`src/rtl/tcam_lookup_arb.sv`:
```
// tcam_lookup_arb
//   Shares the single TCAM lookup port among PORT_NUM requesters using a
//   round-robin grant. Each issued lookup pushes its requester index into an
//   in-order tag FIFO, and each TCAM result pops that FIFO to steer the
//   result back to the requester that issued it. The number of lookups in
//   flight is capped at MAX_OUTSTANDING. Issue can optionally be held off
//   while the TCAM is being reconfigured.
//
// Ports
//   i_clk, i_rst          clock, synchronous active-high reset
//   i_req_data/i_req_vld  per-requester key (k at [k*W +: W]) and valid
//   o_req_rdy             one-hot grant, combinational
//   o_look_up_data[_vld]  registered key and strobe to the TCAM
//   i_acl_*               TCAM result (frmtype, fetchinfo, vld)
//   i_tcam_busy           TCAM configuration in progress
//   o_rsp_*               registered result, o_rsp_vld one-hot to its owner
//   o_outstanding         lookups currently in flight
//   o_err_unexp_rsp       one-cycle pulse: result arrived with nothing in flight
module tcam_lookup_arb #(
  parameter int PORT_NUM           = 4,
  parameter int LOOK_UP_DATA_WIDTH = 280,
  parameter int MAX_OUTSTANDING    = 4,
  parameter int BLOCK_ON_BUSY      = 1
) (
  input  logic                                   i_clk,
  input  logic                                   i_rst,
  input  logic [PORT_NUM*LOOK_UP_DATA_WIDTH-1:0] i_req_data,
  input  logic [PORT_NUM-1:0]                    i_req_vld,
  output logic [PORT_NUM-1:0]                    o_req_rdy,
  output logic [LOOK_UP_DATA_WIDTH-1:0]          o_look_up_data,
  output logic                                   o_look_up_data_vld,
  input  logic [7:0]                             i_acl_frmtype,
  input  logic [15:0]                            i_acl_fetchinfo,
  input  logic                                   i_acl_vld,
  input  logic                                   i_tcam_busy,
  output logic [7:0]                             o_rsp_frmtype,
  output logic [15:0]                            o_rsp_fetchinfo,
  output logic [PORT_NUM-1:0]                    o_rsp_vld,
  output logic [$clog2(MAX_OUTSTANDING):0]       o_outstanding,
  output logic                                   o_err_unexp_rsp
);

  localparam int W     = LOOK_UP_DATA_WIDTH;
  localparam int PTR_W = $clog2(PORT_NUM);
  localparam int AW    = $clog2(MAX_OUTSTANDING);
  localparam int CW    = AW + 1;

  // Unpacked view of the requester keys for a clean indexed mux.
  logic [W-1:0] req_key [PORT_NUM];

  genvar gi;
  generate
    for (gi = 0; gi < PORT_NUM; gi++) begin : g_unpack
      assign req_key[gi] = i_req_data[gi*W +: W];
    end
  endgenerate

  logic [PTR_W-1:0]    ptr_q, ptr_d;
  logic [PTR_W-1:0]    tag_mem_q [MAX_OUTSTANDING];
  logic [AW-1:0]       wr_ptr_q, rd_ptr_q;
  logic [CW-1:0]       cnt_q, cnt_d;
  logic [W-1:0]        look_up_data_q;
  logic                look_up_vld_q;
  logic [7:0]          rsp_frmtype_q;
  logic [15:0]         rsp_fetchinfo_q;
  logic [PORT_NUM-1:0] rsp_vld_q, rsp_vld_d;
  logic                err_q;

  logic                can_issue;
  logic                found;
  logic                pop;
  logic [PORT_NUM-1:0] gnt;
  logic [PTR_W-1:0]    gnt_idx;
  logic [PTR_W:0]      scan_idx;

  // Credit check uses the registered count, so a pop frees a slot for the
  // following cycle. No grant while reset is held, otherwise a requester
  // would see its request accepted and then lost.
  assign can_issue = !i_rst
                   && (cnt_q < CW'(MAX_OUTSTANDING))
                   && !((BLOCK_ON_BUSY != 0) && i_tcam_busy);

  // Round-robin scan starting at ptr_q; the index wraps without a modulo so
  // non power-of-two PORT_NUM works.
  always_comb begin
    gnt      = '0;
    gnt_idx  = '0;
    found    = 1'b0;
    scan_idx = '0;
    for (int i = 0; i < PORT_NUM; i++) begin
      scan_idx = {1'b0, ptr_q} + (PTR_W+1)'(i);
      if (scan_idx >= (PTR_W+1)'(PORT_NUM)) begin
        scan_idx = scan_idx - (PTR_W+1)'(PORT_NUM);
      end
      if (can_issue && !found && i_req_vld[scan_idx[PTR_W-1:0]]) begin
        found                        = 1'b1;
        gnt_idx                      = scan_idx[PTR_W-1:0];
        gnt[scan_idx[PTR_W-1:0]]     = 1'b1;
      end
    end
  end

  assign pop   = i_acl_vld && (cnt_q != '0);
  assign ptr_d = (gnt_idx == PTR_W'(PORT_NUM - 1)) ? '0 : gnt_idx + 1'b1;

  always_comb begin
    cnt_d = cnt_q;
    case ({found, pop})
      2'b10:   cnt_d = cnt_q + 1'b1;
      2'b01:   cnt_d = cnt_q - 1'b1;
      default: cnt_d = cnt_q;
    endcase
  end

  assign rsp_vld_d = PORT_NUM'(1) << tag_mem_q[rd_ptr_q];

  // Tag storage needs no reset: entries are only read between push and pop.
  always_ff @(posedge i_clk) begin
    if (found) begin
      tag_mem_q[wr_ptr_q] <= gnt_idx;
    end
  end

  always_ff @(posedge i_clk) begin
    if (i_rst) begin
      ptr_q           <= '0;
      wr_ptr_q        <= '0;
      rd_ptr_q        <= '0;
      cnt_q           <= '0;
      look_up_data_q  <= '0;
      look_up_vld_q   <= 1'b0;
      rsp_frmtype_q   <= '0;
      rsp_fetchinfo_q <= '0;
      rsp_vld_q       <= '0;
      err_q           <= 1'b0;
    end else begin
      cnt_q         <= cnt_d;
      look_up_vld_q <= found;
      rsp_vld_q     <= '0;
      err_q         <= i_acl_vld && (cnt_q == '0);
      if (found) begin
        look_up_data_q <= req_key[gnt_idx];
        wr_ptr_q       <= wr_ptr_q + 1'b1;
        ptr_q          <= ptr_d;
      end
      if (pop) begin
        rd_ptr_q        <= rd_ptr_q + 1'b1;
        rsp_vld_q       <= rsp_vld_d;
        rsp_frmtype_q   <= i_acl_frmtype;
        rsp_fetchinfo_q <= i_acl_fetchinfo;
      end
    end
  end

  assign o_req_rdy          = gnt;
  assign o_look_up_data     = look_up_data_q;
  assign o_look_up_data_vld = look_up_vld_q;
  assign o_rsp_frmtype      = rsp_frmtype_q;
  assign o_rsp_fetchinfo    = rsp_fetchinfo_q;
  assign o_rsp_vld          = rsp_vld_q;
  assign o_outstanding      = cnt_q;
  assign o_err_unexp_rsp    = err_q;

endmodule

```
`config.mk`:
```
export PLATFORM = ihp-sg13g2
export DESIGN_NAME = tcam_lookup_arb
export DESIGN_NICKNAME = d
export VERILOG_FILES = /design/src/rtl/tcam_lookup_arb.sv
export SDC_FILE = /design/constraint.sdc
export NUM_CORES = 1
export LEC_CHECK = 0
export BUFFER_PORTS_ARGS = -buffer_cell sg13g2_buf_2
export CORE_AREA = 18 18 487 490
export DETAILED_ROUTE_END_ITERATION = 8
export DIE_AREA = 0 0 505 508
export PLACE_DENSITY = 0.48
export SLEW_MARGIN = 20
export SYNTH_ARGS = -nofsm -noshare
export SYNTH_HDL_FRONTEND = slang
export SYNTH_SLANG_ARGS = --single-unit
```
`constraint.sdc`:
```
create_clock -name i_clk -period 2 [get_ports i_clk]
set_input_delay 0.4 -clock i_clk [delete_from_list [all_inputs] [get_ports i_clk]]
set_output_delay 0.4 -clock i_clk [all_outputs]
set_load 0.01 [all_outputs]
```
# [Word-level counts from Yosys, hierarchy flattened]
# Memories as Yosys holds them, arrays and structs flattened. A register that Yosys moved wholly into a read port is not among the register bits.
# Index checks and enable logic that the tools add are counted.
[totals] latchBits=0 ram_bits=8 romBits=0 wordCells=111 n_memories=1 output_inout_bits=317 reg_bits=319
[mem_list] memory="tag_mem_q" depth=4 word_bits=2 rd=1 rd_clocked_by_memory_dff=1 wr=1 line="59" rtl="logic [PTR_W-1:0] tag_mem_q [MAX_OUTSTANDING];"
[classes] n_reduce_logical=24 n_bitwise=5 mul=0 muxes=41 n_addsub=12 eq_ne=3 div_mod_pow=0 n_lt_le_gt_ge=14 n_shift=1
[ops] op="$bmux 280 s2" n=1
[ops] op="$mux 280" n=2
[ops] op="$mux 2" n=11
[ops] op="$mux 4" n=4
[ops] op="$logic_and 1x1->1" n=15
[ops] op="$mux 1" n=14
[ops] op="$ge 3x3->1 const B" n=4
[ops] op="$lt 2x3->1 const B" n=4
[ops] op="$or 4x4->4" n=3
[ops] op="$bmux 1 s2" n=4
[ops] op="$demux 1 s2" n=4
[ops] op="$ge 2x1->1 const B" n=4
[ops] op="$sub 2x1->2 const B" n=4
[ops] op="$add 2x1->2 const B" n=3
[ops] op="$add 2x2->3 const B" n=2
[ops] op="$pmux 3 s2" n=1
[ops] op="$logic_not 1->1" n=5
[ops] op="$eq 2x2->1 const B" n=2
[ops] op="$shl 1x2->4 const A" n=1
[ops] op="$add 2x1->3 const B" n=1
[ops] op="$add 3x1->3 const B" n=1
[ops] op="$ge 2x3->1 const B" n=1
[ops] op="$logic_not 3->1" n=1
[ops] op="$lt 3x3->1 const B" n=1
[ops] op="other kinds (7)" n=7

# [Longest topological paths before layout]
# Gate-level depths: netlist of the first run.
[logic_depth] word_depth=22 mapped_depth=11 mapped_depth_nobuf=6

# [Worst setup path after synthesis of the first run]
# OpenSTA, ideal clock, no wires.
[synth_path] path_type="input-to-output" start="in i_req_vld[2]" end="out o_req_rdy[3]" path_slack_ns=0.282 n_path_buf=5 t_arrival_ns=1.318 path_stages=9 cell_sequence="buf_8 nor2b_2 a221oi_1 buf_2 nor4_2 buf_8 buf_8 buf_8 and2_1"
[synth_between] elab_chain_len=16
[synth_rtl] item="from (decl)" line="28" rtl="input logic [PORT_NUM-1:0] i_req_vld,"
[synth_rtl] item="$bmux 1 s2" line="95" rtl="if (can_issue && !found && i_req_vld[scan_idx[PTR_W-1:0]]) begin"
[synth_rtl] item="$mux 1 (implied by the code)" line="95"
[synth_rtl] item="$logic_and 1x1->1" line="95"
[synth_rtl] item="$mux 1" line="95"
[synth_rtl] item="$logic_not 1->1" line="95"
[synth_rtl] item="$logic_and 1x1->1 (2 in a row)" line="95"
[synth_rtl] item="$mux 1" line="95"
[synth_rtl] item="$logic_not 1->1" line="95"
[synth_rtl] item="$logic_and 1x1->1 (2 in a row)" line="95"
[synth_rtl] item="$mux 1" line="95"
[synth_rtl] item="$logic_not 1->1" line="95"
[synth_rtl] item="$logic_and 1x1->1 (2 in a row)" line="95"
[synth_rtl] item="$mux 4 (*)" line="95"
[synth_rtl] item="to (decl)" line="29" rtl="output logic [PORT_NUM-1:0] o_req_rdy,"
# Every way passes the cells marked *; elsewhere a longest branch is shown, timed or not. The select of a mux whose other input is x is not followed.

# [Final worst setup path of the first run]
[layout_path] start="reg ptr_q[0]" end="reg look_up_data_q[109], in the netlist o_look_up_data[109]"
[layout_between] elab_chain_len=22
[layout_rtl] item="from (decl)" line="58" rtl="logic [PTR_W-1:0] ptr_q, ptr_d;"
[layout_rtl] item="from (signal assigned)" line="144" rtl="ptr_q <= ptr_d;"
[layout_rtl] item="$ge 2x3->1 or $sub 2x1->2 (tied branches)" line="92, 93"
[layout_rtl] item="$mux 2" line="92" rtl="if (scan_idx >= (PTR_W+1)'(PORT_NUM)) begin"
[layout_rtl] item="$bmux 1 s2" line="95"
[layout_rtl] item="$mux 1 (implied by the code)" line="95"
[layout_rtl] item="$logic_and 1x1->1" line="95"
[layout_rtl] item="$mux 1" line="95"
[layout_rtl] item="$logic_not 1->1" line="95"
[layout_rtl] item="$logic_and 1x1->1 (2 in a row)" line="95"
[layout_rtl] item="(+2 left out)"
[layout_rtl] item="$logic_and 1x1->1 (2 in a row)" line="95"
[layout_rtl] item="$mux 1" line="95"
[layout_rtl] item="$logic_not 1->1" line="95"
[layout_rtl] item="$logic_and 1x1->1 (2 in a row)" line="95"
[layout_rtl] item="$mux 2" line="95"
[layout_rtl] item="$not 2->3 (implied by the code)" line="142" rtl="look_up_data_q <= req_key[gnt_idx];"
[layout_rtl] item="$bmux 280 s2" line="142"
[layout_rtl] item="$mux 280 (implied by the code) (2 in a row)" line="142"
[layout_rtl] item="to (signal assigned)" line="142"
[layout_rtl] item="to (decl)" line="62" rtl="logic [W-1:0] look_up_data_q;"
# Parallel ways exist; a longest one is shown, timed or not. The select of a mux whose other input is x is not followed.
# A chain may end at the register's enable or synchronous reset.

==> results.cfg, run 1 <==
[yosys]
syn_area_sq_mm = 0.0432
synth_seq_area_share = 0.373
yosys_warnings = 1
synthCells = 2834
synthFlopType = dfrbpq_1
postSynthAreaPerCell_sq_um = 15.2
synth_cell_types = 36
ys_ff_latch = 329

[setup_path]
cp_cell_sequence = buf_1 > nor2b_1 > or4_1 > buf_8 > buf_16 > buf_2 > buf_2 > buf_1 > buf_1 > and3_1 > a221oi_1 > o21ai_1
required_ns = 2.18
crit_arrival_ns = 2.02
crit_slowest_cell = dfrbpq_2
crit_top_cell = buf_1
cp-end-kind = register
start_kind = register
startpoint = ptr_q[0]$_SDFFE_PP0P_
crit_fanout = 8
path_class = register to register
crit_family = buffers and inverters
critPathBufInv = 7
max_stage_delay_ns = 0.22
worstReg2RegStart = ptr_q[0]$_SDFFE_PP0P_

[layout]
multi_input_area_sq_mm = 0.0230
fin_util = 0.293
n_fill_cell = 15300
drive_above_1_share = 0.353
nets = 6147
regArea_sq_mm = 0.0161
syn_to_final_growth_pct = 49.1

[clock_tree]
cts.sinks = 329
cts_root_buf = buf_16
clock_path_buffers = 3
path_clk_slew_ns = 0.03
numCtsBuffers = 51
insertion_delay_ns = 0.31
htree_levels = 3
cts_tree = built

[die]
core_area_sq_mm = 0.220
io_pins = 1469
die_h_um = 508
dieArea_sq_mm = 0.257
die_w_um = 505
start_util = 0.197
rows = 124
num_tap_cells = 0

[sta]
fin_crit_ns = 1.84
fmax_ghz = 0.543
worst_pin_slew_ns = 0.368
holdWs_ns = 0.260
period_share = 0.921
maxSlewViolCount = 0
slew_headroom = 0.853
final_hold_viol_count = 0
fanout_violations = 0
rsz0062_at_grt = no
setup_viol = 0
finClkSkew_ns = 0.0172

[routing]
routedWlPerCell_um = 49.6
routed_wl_um = 248000
route.detailed.drc = 0
vias = 32300
viasPerCell = 6.46
drt_first_pass_iters = 5
drt_iter0_markers = 2580
detail-route-antenna-nets = 0

[power]
power.density_mw_per_mm2 = 352
finalPower_mw = 22.6
p_leak_nw = 10000
ir_drop_v = 0.00943

[place]
dp.final_hpwl_um = 221000
place_congestion = 0.686
io_buffer_count = 1468

[run]
max_cap_viol_count = 0

[global_routing]
grt_antenna_before_repair = 14
grt_pass1_vias = 32500
grt_usage = 0.119
grt_overflow = 0
grt_pass1_wl_um = 320000
grt_max_degree = 9

[worst_hold_path]
hold_class = input pin to register
hp-start = i_acl_fetchinfo[1]

[status]
status = finished, final reports clean
logic make-up after synthesis:
| family | Yosys count | share of synthesized area |
|---|---|---|
| compound gates | 1443 | 0.363 |
| simple gates | 665 | 0.162 |
| buf+inv | 380 | 0.0940 |
| flops | 329 | 0.373 |
| mux | 10 | 0.00513 |
| xor+xnor | 6 | 0.00202 |
| other cells | 1 | 0.000168 |
cells in the final DEF (no fill, tap or decap), types with 3 or more instances in the layout:
| master | netlist | final |
|---|---|---|
| xnor2_1 | 5 | 5 |
| buf_8 | 37 | 57 |
| a221oi_1 | 284 | 284 |
| buf_2 | 253 | 1588 |
| o21ai_1 | 567 | 567 |
| nor3_1 | 6 | 6 |
| inv_1 | 8 | 9 |
| nor2b_2 | 3 | 3 |
| nor4_1 | 8 | 8 |
| buf_4 | 34 | 37 |
| a21oi_1 | 309 | 309 |
| dfrbpq_1 | 329 | 327 |
| nor2_1 | 12 | 12 |
| mux2_1 | 8 | 8 |
| nand2_1 | 54 | 54 |
| or4_1 | 3 | 3 |
| tiehi | 1 | 329 |
| buf_1 | 46 | 456 |
| a21o_1 | 282 | 282 |
| buf_16 | 0 | 70 |
| nand3_1 | 284 | 284 |
| and3_1 | 280 | 280 |
worst min-delay path, delay by kind of cell:
family                 cells  cell delay [ns]
AOI/OAI and AO/OA          1             0.05
and+or+nand+nor            1             0.03
buffers and inverters      1             0.06
timing repair:
item,CTS,global route
resized for setup,2,2
hold buffers,0,0
setup buffers,0,5
endpoints found under the setup margin,6,15
pin swaps,0,2
metal layers:
metal / vias to the layer above / global-route usage / wire length, um
Metal5: - / 0 / 452
Metal4: 44 / 0.00316 / 9720
Metal3: 1296 / 0.219 / 125000
Metal2: 15800 / 0.257 / 113000
Metal1: 15200 / - / -
power breakdown:
part	total, mW	switching (mW)	internal [mW]
registers	10.4	0.490	9.94
logic	5.57	3.12	2.45
clock network	6.62	2.39	4.22
total	22.6	6.00	16.6
sequential cells by signal (all words and copies together) (netlist names), named ones only:
register,flops
o_rsp_vld,4
o_outstanding,3
o_look_up_data_vld,1
rd_ptr_q,2
ptr_q,2
o_rsp_frmtype,8
wr_ptr_q,2
o_err_unexp_rsp,1
o_look_up_data,280
tag_mem_q,8
o_rsp_fetchinfo,16
layout make-up:
type | instances | area share
Clock inverter | 1 | 0.0000846
Multi-Input combinational cell | 2124 | 0.357
Timing Repair Buffer | 2150 | 0.313
Inverter | 10 | 0.000959
Antenna cell | 2 | 0.000169
Tie cell | 329 | 0.0371
Clock buffer | 58 | 0.0409
Sequential cell | 329 | 0.251
through the flow:
stage / cell area (sq um) / setup WS (ns) / TNS, ns / std cells
5_1_grt: 64300 / 0.000592 / 0 / 5002
3_5_place_dp: 61600 / -0.289 / -6.52 / 4937
2_1_floorplan: 45500 / 0.282 / 0 / 3162
6_report: 64300 / 0.158 / 0 / 5003
3_3_place_gp: 61600 / -0.0665 / -1.73 / 4930
4_1_cts: 64300 / 0.00625 / 0 / 4996
path summary, 6_finish.rpt:
check,end,slack (ns),depth (start not counted)
hold reg to reg,o_rsp_fetchinfo[6]$_SDFFE_PP0P_,0.30,2
setup reg to reg,o_look_up_data[109]$_SDFFE_PP0P_,0.16,12
hold / removal,o_rsp_fetchinfo[1]$_SDFFE_PP0P_,0.26,3
setup / recovery,o_look_up_data[109]$_SDFFE_PP0P_,0.16,12
synth_stat cells, types with 3 or more instances:
master,n,area share
nand2_1,54,0.0091
inv_1,8,0.0010
buf_8,37,0.020
and3_1,280,0.082
a21o_1,282,0.083
a21oi_1,309,0.065
or4_1,3,0.0010
xnor2_1,5,0.0017
nor3_1,6,0.0013
buf_1,46,0.0077
dfrbpq_1,329,0.37
nor2b_2,3,0.00088
nand3_1,284,0.060
mux2_1,8,0.0034
nor2_1,12,0.0020
nor4_1,8,0.0020
buf_4,34,0.011
a221oi_1,284,0.096
o21ai_1,567,0.12
buf_2,253,0.053
(Power assumes the default switching activity.)
==> run 2: changes to the inputs <==
PLACE_DENSITY = 0.49   (was 0.48)
==> results.cfg, run 2 (synthesis results as in run 1) <==
[setup_path]
crit_top_cell = buf_8
crit_slowest_cell = buf_1
max_stage_delay_ns = 0.24
start_kind = register
cp_cell_sequence = buf_2 > inv_1 > a221oi_1 > buf_2 > nor4_2 > buf_8 > buf_8 > buf_8 > buf_1 > buf_1 > a21oi_1 > o21ai_1
critPathBufInv = 8
crit_family = buffers and inverters
cp-end-kind = register
path_class = register to register
crit_arrival_ns = 2.00
required_ns = 2.18
crit_fanout = 8

[power]
p_leak_nw = 10000
power_frac_seq = 0.462
finalPower_mw = 22.7
comb_power_share = 0.246
p_sw_mw = 6.08
switching_share = 0.268
p_int_mw = 16.6
clockPowerShare = 0.293
power.density_mw_per_mm2 = 353
ir_drop_v = 0.00669

[routing]
route.detailed.drc = 0
vias = 32400
detail-route-antenna-nets = 0
drt_iter0_markers = 2690
viasPerCell = 6.48
drt_first_pass_iters = 6
routed_wl_um = 253000
routedWlPerCell_um = 50.6

[die]
dieArea_sq_mm = 0.257
die_h_um = 508
die_w_um = 505
rows = 124
start_util = 0.197
core_area_sq_mm = 0.220
num_tap_cells = 0
io_pins = 1469

[global_routing]
grt_antenna_before_repair = 20
grt_usage = 0.121
grt_pass1_wl_um = 326000
grt_pass1_vias = 32200
grt_overflow = 0
grt_max_degree = 9

[clock_tree]
cts.sinks = 329
cts_root_buf = buf_16
htree_levels = 3
numCtsBuffers = 51
path_clk_slew_ns = 0.03
insertion_delay_ns = 0.31
cts_hold_buf = 0
cts_tree = built
clock_path_buffers = 3

[layout]
drive_above_1_share = 0.353
final_common_cell = buf_2
largest_reg_flops = 280
syn_to_final_growth_pct = 49.0
nets = 6150
final_cell_mix = buf_2, o21ai_1, buf_1
fin_util = 0.293
n_fill_cell = 15300
multi_input_area_sq_mm = 0.0230
regArea_sq_mm = 0.0161

[sta]
period_share = 0.912
setup_viol = 0
slew_headroom = 0.840
maxSlewViolCount = 0
final_hold_viol_count = 0
finClkSkew_ns = 0.00818
fmax_ghz = 0.548
fin_crit_ns = 1.82
fanout_violations = 0
worst_pin_slew_ns = 0.402

[run]
max_cap_viol_count = 0

[place]
place_congestion = 0.669
dp.final_hpwl_um = 225000
io_buffer_count = 1468

[worst_hold_path]
hold_class = input pin to register

[status]
status = finished, final reports clean
-- run 2: per-stage QoR --
step | instance area, sq um | instances | worst slack (ns) | hold slack [ns] | TNS (ns)
after CTS | 64200 | 4998 | 0.00317 | 0.141 | 0
after floorplan | 45500 | 3162 | 0.282 | 0.299 | 0
after global placement | 61500 | 4932 | -0.126 | 0.286 | -9.36
final | 64300 | 5006 | 0.175 | 0.263 | 0
after detailed placement | 61600 | 4938 | -0.395 | 0.291 | -34.68
after global routing | 64300 | 5005 | -0.00530 | 0.152 | -0.00530
-- run 2: worst min-delay path, delay by kind of cell --
kind | cells | cell delay (ns)
buffers and inverters | 1 | 0.06
AND/OR/NAND/NOR | 1 | 0.03
AO/OA/AOI/OAI | 1 | 0.05
-- run 2: path summary, 6_finish.rpt --
path,startpoint,to,slack [ns],depth (start not counted)
worst min register to register,o_rsp_frmtype[2]$_SDFFE_PP0P_,o_rsp_frmtype[2]$_SDFFE_PP0P_,0.30,2
worst max-delay path,ptr_q[0]$_SDFFE_PP0P_,o_look_up_data[83]$_SDFFE_PP0P_,0.18,12
worst max register to register,ptr_q[0]$_SDFFE_PP0P_,o_look_up_data[83]$_SDFFE_PP0P_,0.18,12
worst min-delay path,i_acl_frmtype[3],o_rsp_frmtype[3]$_SDFFE_PP0P_,0.26,3
-- run 2: power groups by stage --
stage / Combinational (mW) / Sequential (mW) / Clock, mW
3_5_place_dp: 5.48 / 10.5 / 0
3_3_place_gp: 5.48 / 10.5 / 0
5_1_grt: 6.00 / 10.5 / 6.93
6_report: 5.57 / 10.5 / 6.64
4_1_cts: 5.50 / 10.5 / 6.67
2_1_floorplan: 2.48 / 10.4 / 0
-- run 2: metal layers --
metal   wire length [um]  GRT usage  up-vias  share of wire
Metal1                 -          -    15200              -
Metal5               528          0        -         0.0021
Metal3            127000      0.222     1345           0.50
Metal4             11200    0.00442       68          0.044
Metal2            114000      0.263    15800           0.45
-- run 2: cell type report --
cell class                 count  share of cell area
clock buffer                  58              0.0409
antenna                        1           0.0000847
multi-input combinational   2124               0.358
sequential                   329               0.251
tie                          329              0.0371
inverter                      10            0.000959
timing repair buffer        2153               0.312
clock inverter                 2            0.000169
-- run 2: repair_timing --
action / 4_1_cts / 5_1_grt
endpoints found under the setup margin: 66 / 64
gates resized for setup: 2 / 3
setup buffers: 0 / 7
pin swaps: 0 / 2
hold endpoints to repair: 0 / 0
==> run 3: changes to the inputs <==
ABC_AREA = 1   (was unset)
CORE_AREA = 18 18 486 489   (was 18 18 487 490)
DIE_AREA = 0 0 504 507   (was 0 0 505 508)
PLACE_DENSITY = 0.51   (was 0.49)
==> results.cfg, run 3 <==
[global_routing]
grt_pass1_vias = 34200
grt_pass1_wl_um = 316000
grt_antenna_before_repair = 3
grt_usage = 0.115
grt_max_degree = 9
grt_overflow = 0

[routing]
drt_iter0_markers = 2237
detail-route-antenna-nets = 0
route.detailed.drc = 0
routedWlPerCell_um = 41.1
routed_wl_um = 239000
viasPerCell = 5.74
drt_first_pass_iters = 5
vias = 33300

[sta]
rsz0062_at_grt = yes
fin_crit_ns = 2.16
fmax_ghz = 0.463
maxSlewViolCount = 0
setup_viol = 280
slew_headroom = 0.807
fanout_violations = 0
setup_slack_ns = -0.158
worst_pin_slew_ns = 0.485
holdWs_ns = 0.252
period_share = 1.08
finClkSkew_ns = 0.0116
final_hold_viol_count = 0

[die]
num_tap_cells = 0
dieArea_sq_mm = 0.256
start_util = 0.213
core_area_sq_mm = 0.219
io_pins = 1469
die_w_um = 504
die_h_um = 507
rows = 124

[clock_tree]
cts_hold_buf = 0
cts.sinks = 329
numCtsBuffers = 51
clock_path_buffers = 3
path_clk_slew_ns = 0.03
cts_root_buf = buf_16
insertion_delay_ns = 0.30
htree_levels = 3
cts_tree = built

[yosys]
syn_area_sq_mm = 0.0467
ys_top_cells_by_area = dfrbpq_1, nand3_1, nand2_1, nand2_2, o21ai_1
ys_ff_latch = 329
synthFlopType = dfrbpq_1
synth_cell_types = 30
post-synth-top-area-cell = dfrbpq_1
synth_seq_area_share = 0.345
postSynthAreaPerCell_sq_um = 13.5
yosys_warnings = 1
synth_most_common_cell = nand3_1
synthCells = 3448
synth_commonest_cells = nand3_1, nand2_1, nand2_2
netlist.area_leader.share = 0.345

[layout]
final_cell_mix = buf_2, nand3_1, nand2_1
nets = 6952
drive_above_1_share = 0.460
final_common_cell = buf_2
n_fill_cell = 14900
syn_to_final_growth_pct = 55.9
stdcell_count = 5806
antennaDiodeCount = 0
largest_reg_flops = 280

[power]
p_int_mw = 32.8
power.density_mw_per_mm2 = 758
switching_share = 0.405
ir_drop_v = 0.0302
clockPowerShare = 0.119
power_frac_seq = 0.263
p_leak_nw = 9650
finalPower_mw = 55.1
comb_power_share = 0.618
p_sw_mw = 22.3

[setup_path]
start_kind = register
crit_arrival_ns = 2.34
crit_fanout = 7
path_class = register to register
cp-end-kind = register
required_ns = 2.18

[place]
place_congestion = 0.674
dp_cells = 5700
dp.final_hpwl_um = 211000
io_buffer_count = 1468

[run]
max_cap_viol_count = 0

[status]
status = finished, violations left
violations = negative setup slack

[worst_hold_path]
hold_class = input pin to register
==> run 3: changes by cell type after synthesis, sizes merged, moves of 40 or more <==
cell / delta
a21o: -281
a221oi: -282
and3: -277
inv: +40
nand2: +829
nand3: +852
o21ai: -250
==> run 3: cells by family (layout without fill, tap and decap cells) <==
logic type      Yosys count  after routing  share of synthesized area
simple gates           2067           2067                      0.394
compound gates          635            635                      0.145
buf+inv                 415           2445                      0.116
flops                   329            329                      0.345
other cells               1            329                   0.000156
xor+xnor                  1              1                   0.000311
==> run 3: power groups by stage <==
stage | Sequential [mW] | Combinational (mW) | Clock [mW]
after floorplan | 14.6 | 16.7 | 0
after global placement | 14.5 | 30.7 | 0
after detailed placement | 14.6 | 30.9 | 0
after CTS | 14.5 | 32.6 | 6.60
after global routing | 14.8 | 36.7 | 6.86
final | 14.5 | 34.1 | 6.54
==> run 3: final cells by class <==
class / instances / area [sq um] / share of cell area
Clock buffer: 58 / 2630 / 0.0362
Clock inverter: 1 / 5.44 / 0.0000748
Inverter: 50 / 312 / 0.00429
Multi-Input combinational cell: 2703 / 25500 / 0.351
Sequential cell: 329 / 16100 / 0.222
Tie cell: 329 / 2390 / 0.0328
Timing Repair Buffer: 2336 / 25700 / 0.354
==> run 3: metal layers <==
layer   GRT usage  routed length [um]
Metal2      0.265              117000
Metal3      0.197              112000
Metal4    0.00588                9980
Metal5          0                 331
==> run 3: path summary, 6_finish.rpt <==
check                                          end  cells after the start  slack [ns]                     startpoint
hold reg to reg      o_rsp_frmtype[3]$_SDFFE_PP0P_                      2        0.29  o_rsp_frmtype[3]$_SDFFE_PP0P_
setup reg to reg  o_look_up_data[245]$_SDFFE_PP0P_                     22       -0.16  o_outstanding[2]$_SDFFE_PP0P_
setup / recovery  o_look_up_data[245]$_SDFFE_PP0P_                     22       -0.16  o_outstanding[2]$_SDFFE_PP0P_
hold / removal          o_err_unexp_rsp$_SDFF_PP0_                      3        0.25                      i_acl_vld
==> run 3: worst max-delay path: stages, from the launching register on <==
cell and delay (ns):
dfrbpq_2 0.22, nor3_2 0.19, buf_8 0.13, inv_4 0.03, a21oi_2 0.06, buf_2 0.09, a21oi_2 0.06, buf_1 0.09
nand2_2 0.04, nand2_2 0.05, nand2_2 0.04, nand2_2 0.10, buf_16 0.10, buf_2 0.07, buf_8 0.09, buf_16 0.09
buf_8 0.08, buf_16 0.07, buf_2 0.08, nand2_1 0.04, nand3_1 0.16, nand2_2 0.09, a21oi_2 0.06
==> run 3: stage by stage <==
| stage | setup WS [ns] | setup TNS [ns] | util | cell area [sq um] |
|---|---|---|---|---|
| floorplan | 0.0586 | 0 | - | 49000 |
| global placement | -0.469 | -100.75 | 0.308 | 67400 |
| detailed placement | -0.579 | -109.17 | 0.308 | 67500 |
| CTS | -0.282 | -34.32 | 0.326 | 71500 |
| global route | -0.379 | -72.42 | 0.332 | 72700 |
| finish | -0.158 | -20.80 | 0.332 | 72700 |
==> run 3: what timing repair did <==
item,4_1_cts,5_1_grt
endpoints found under the setup margin,284,288
setup buffers,34,23
gates resized for setup,181,159
pin swaps,84,73
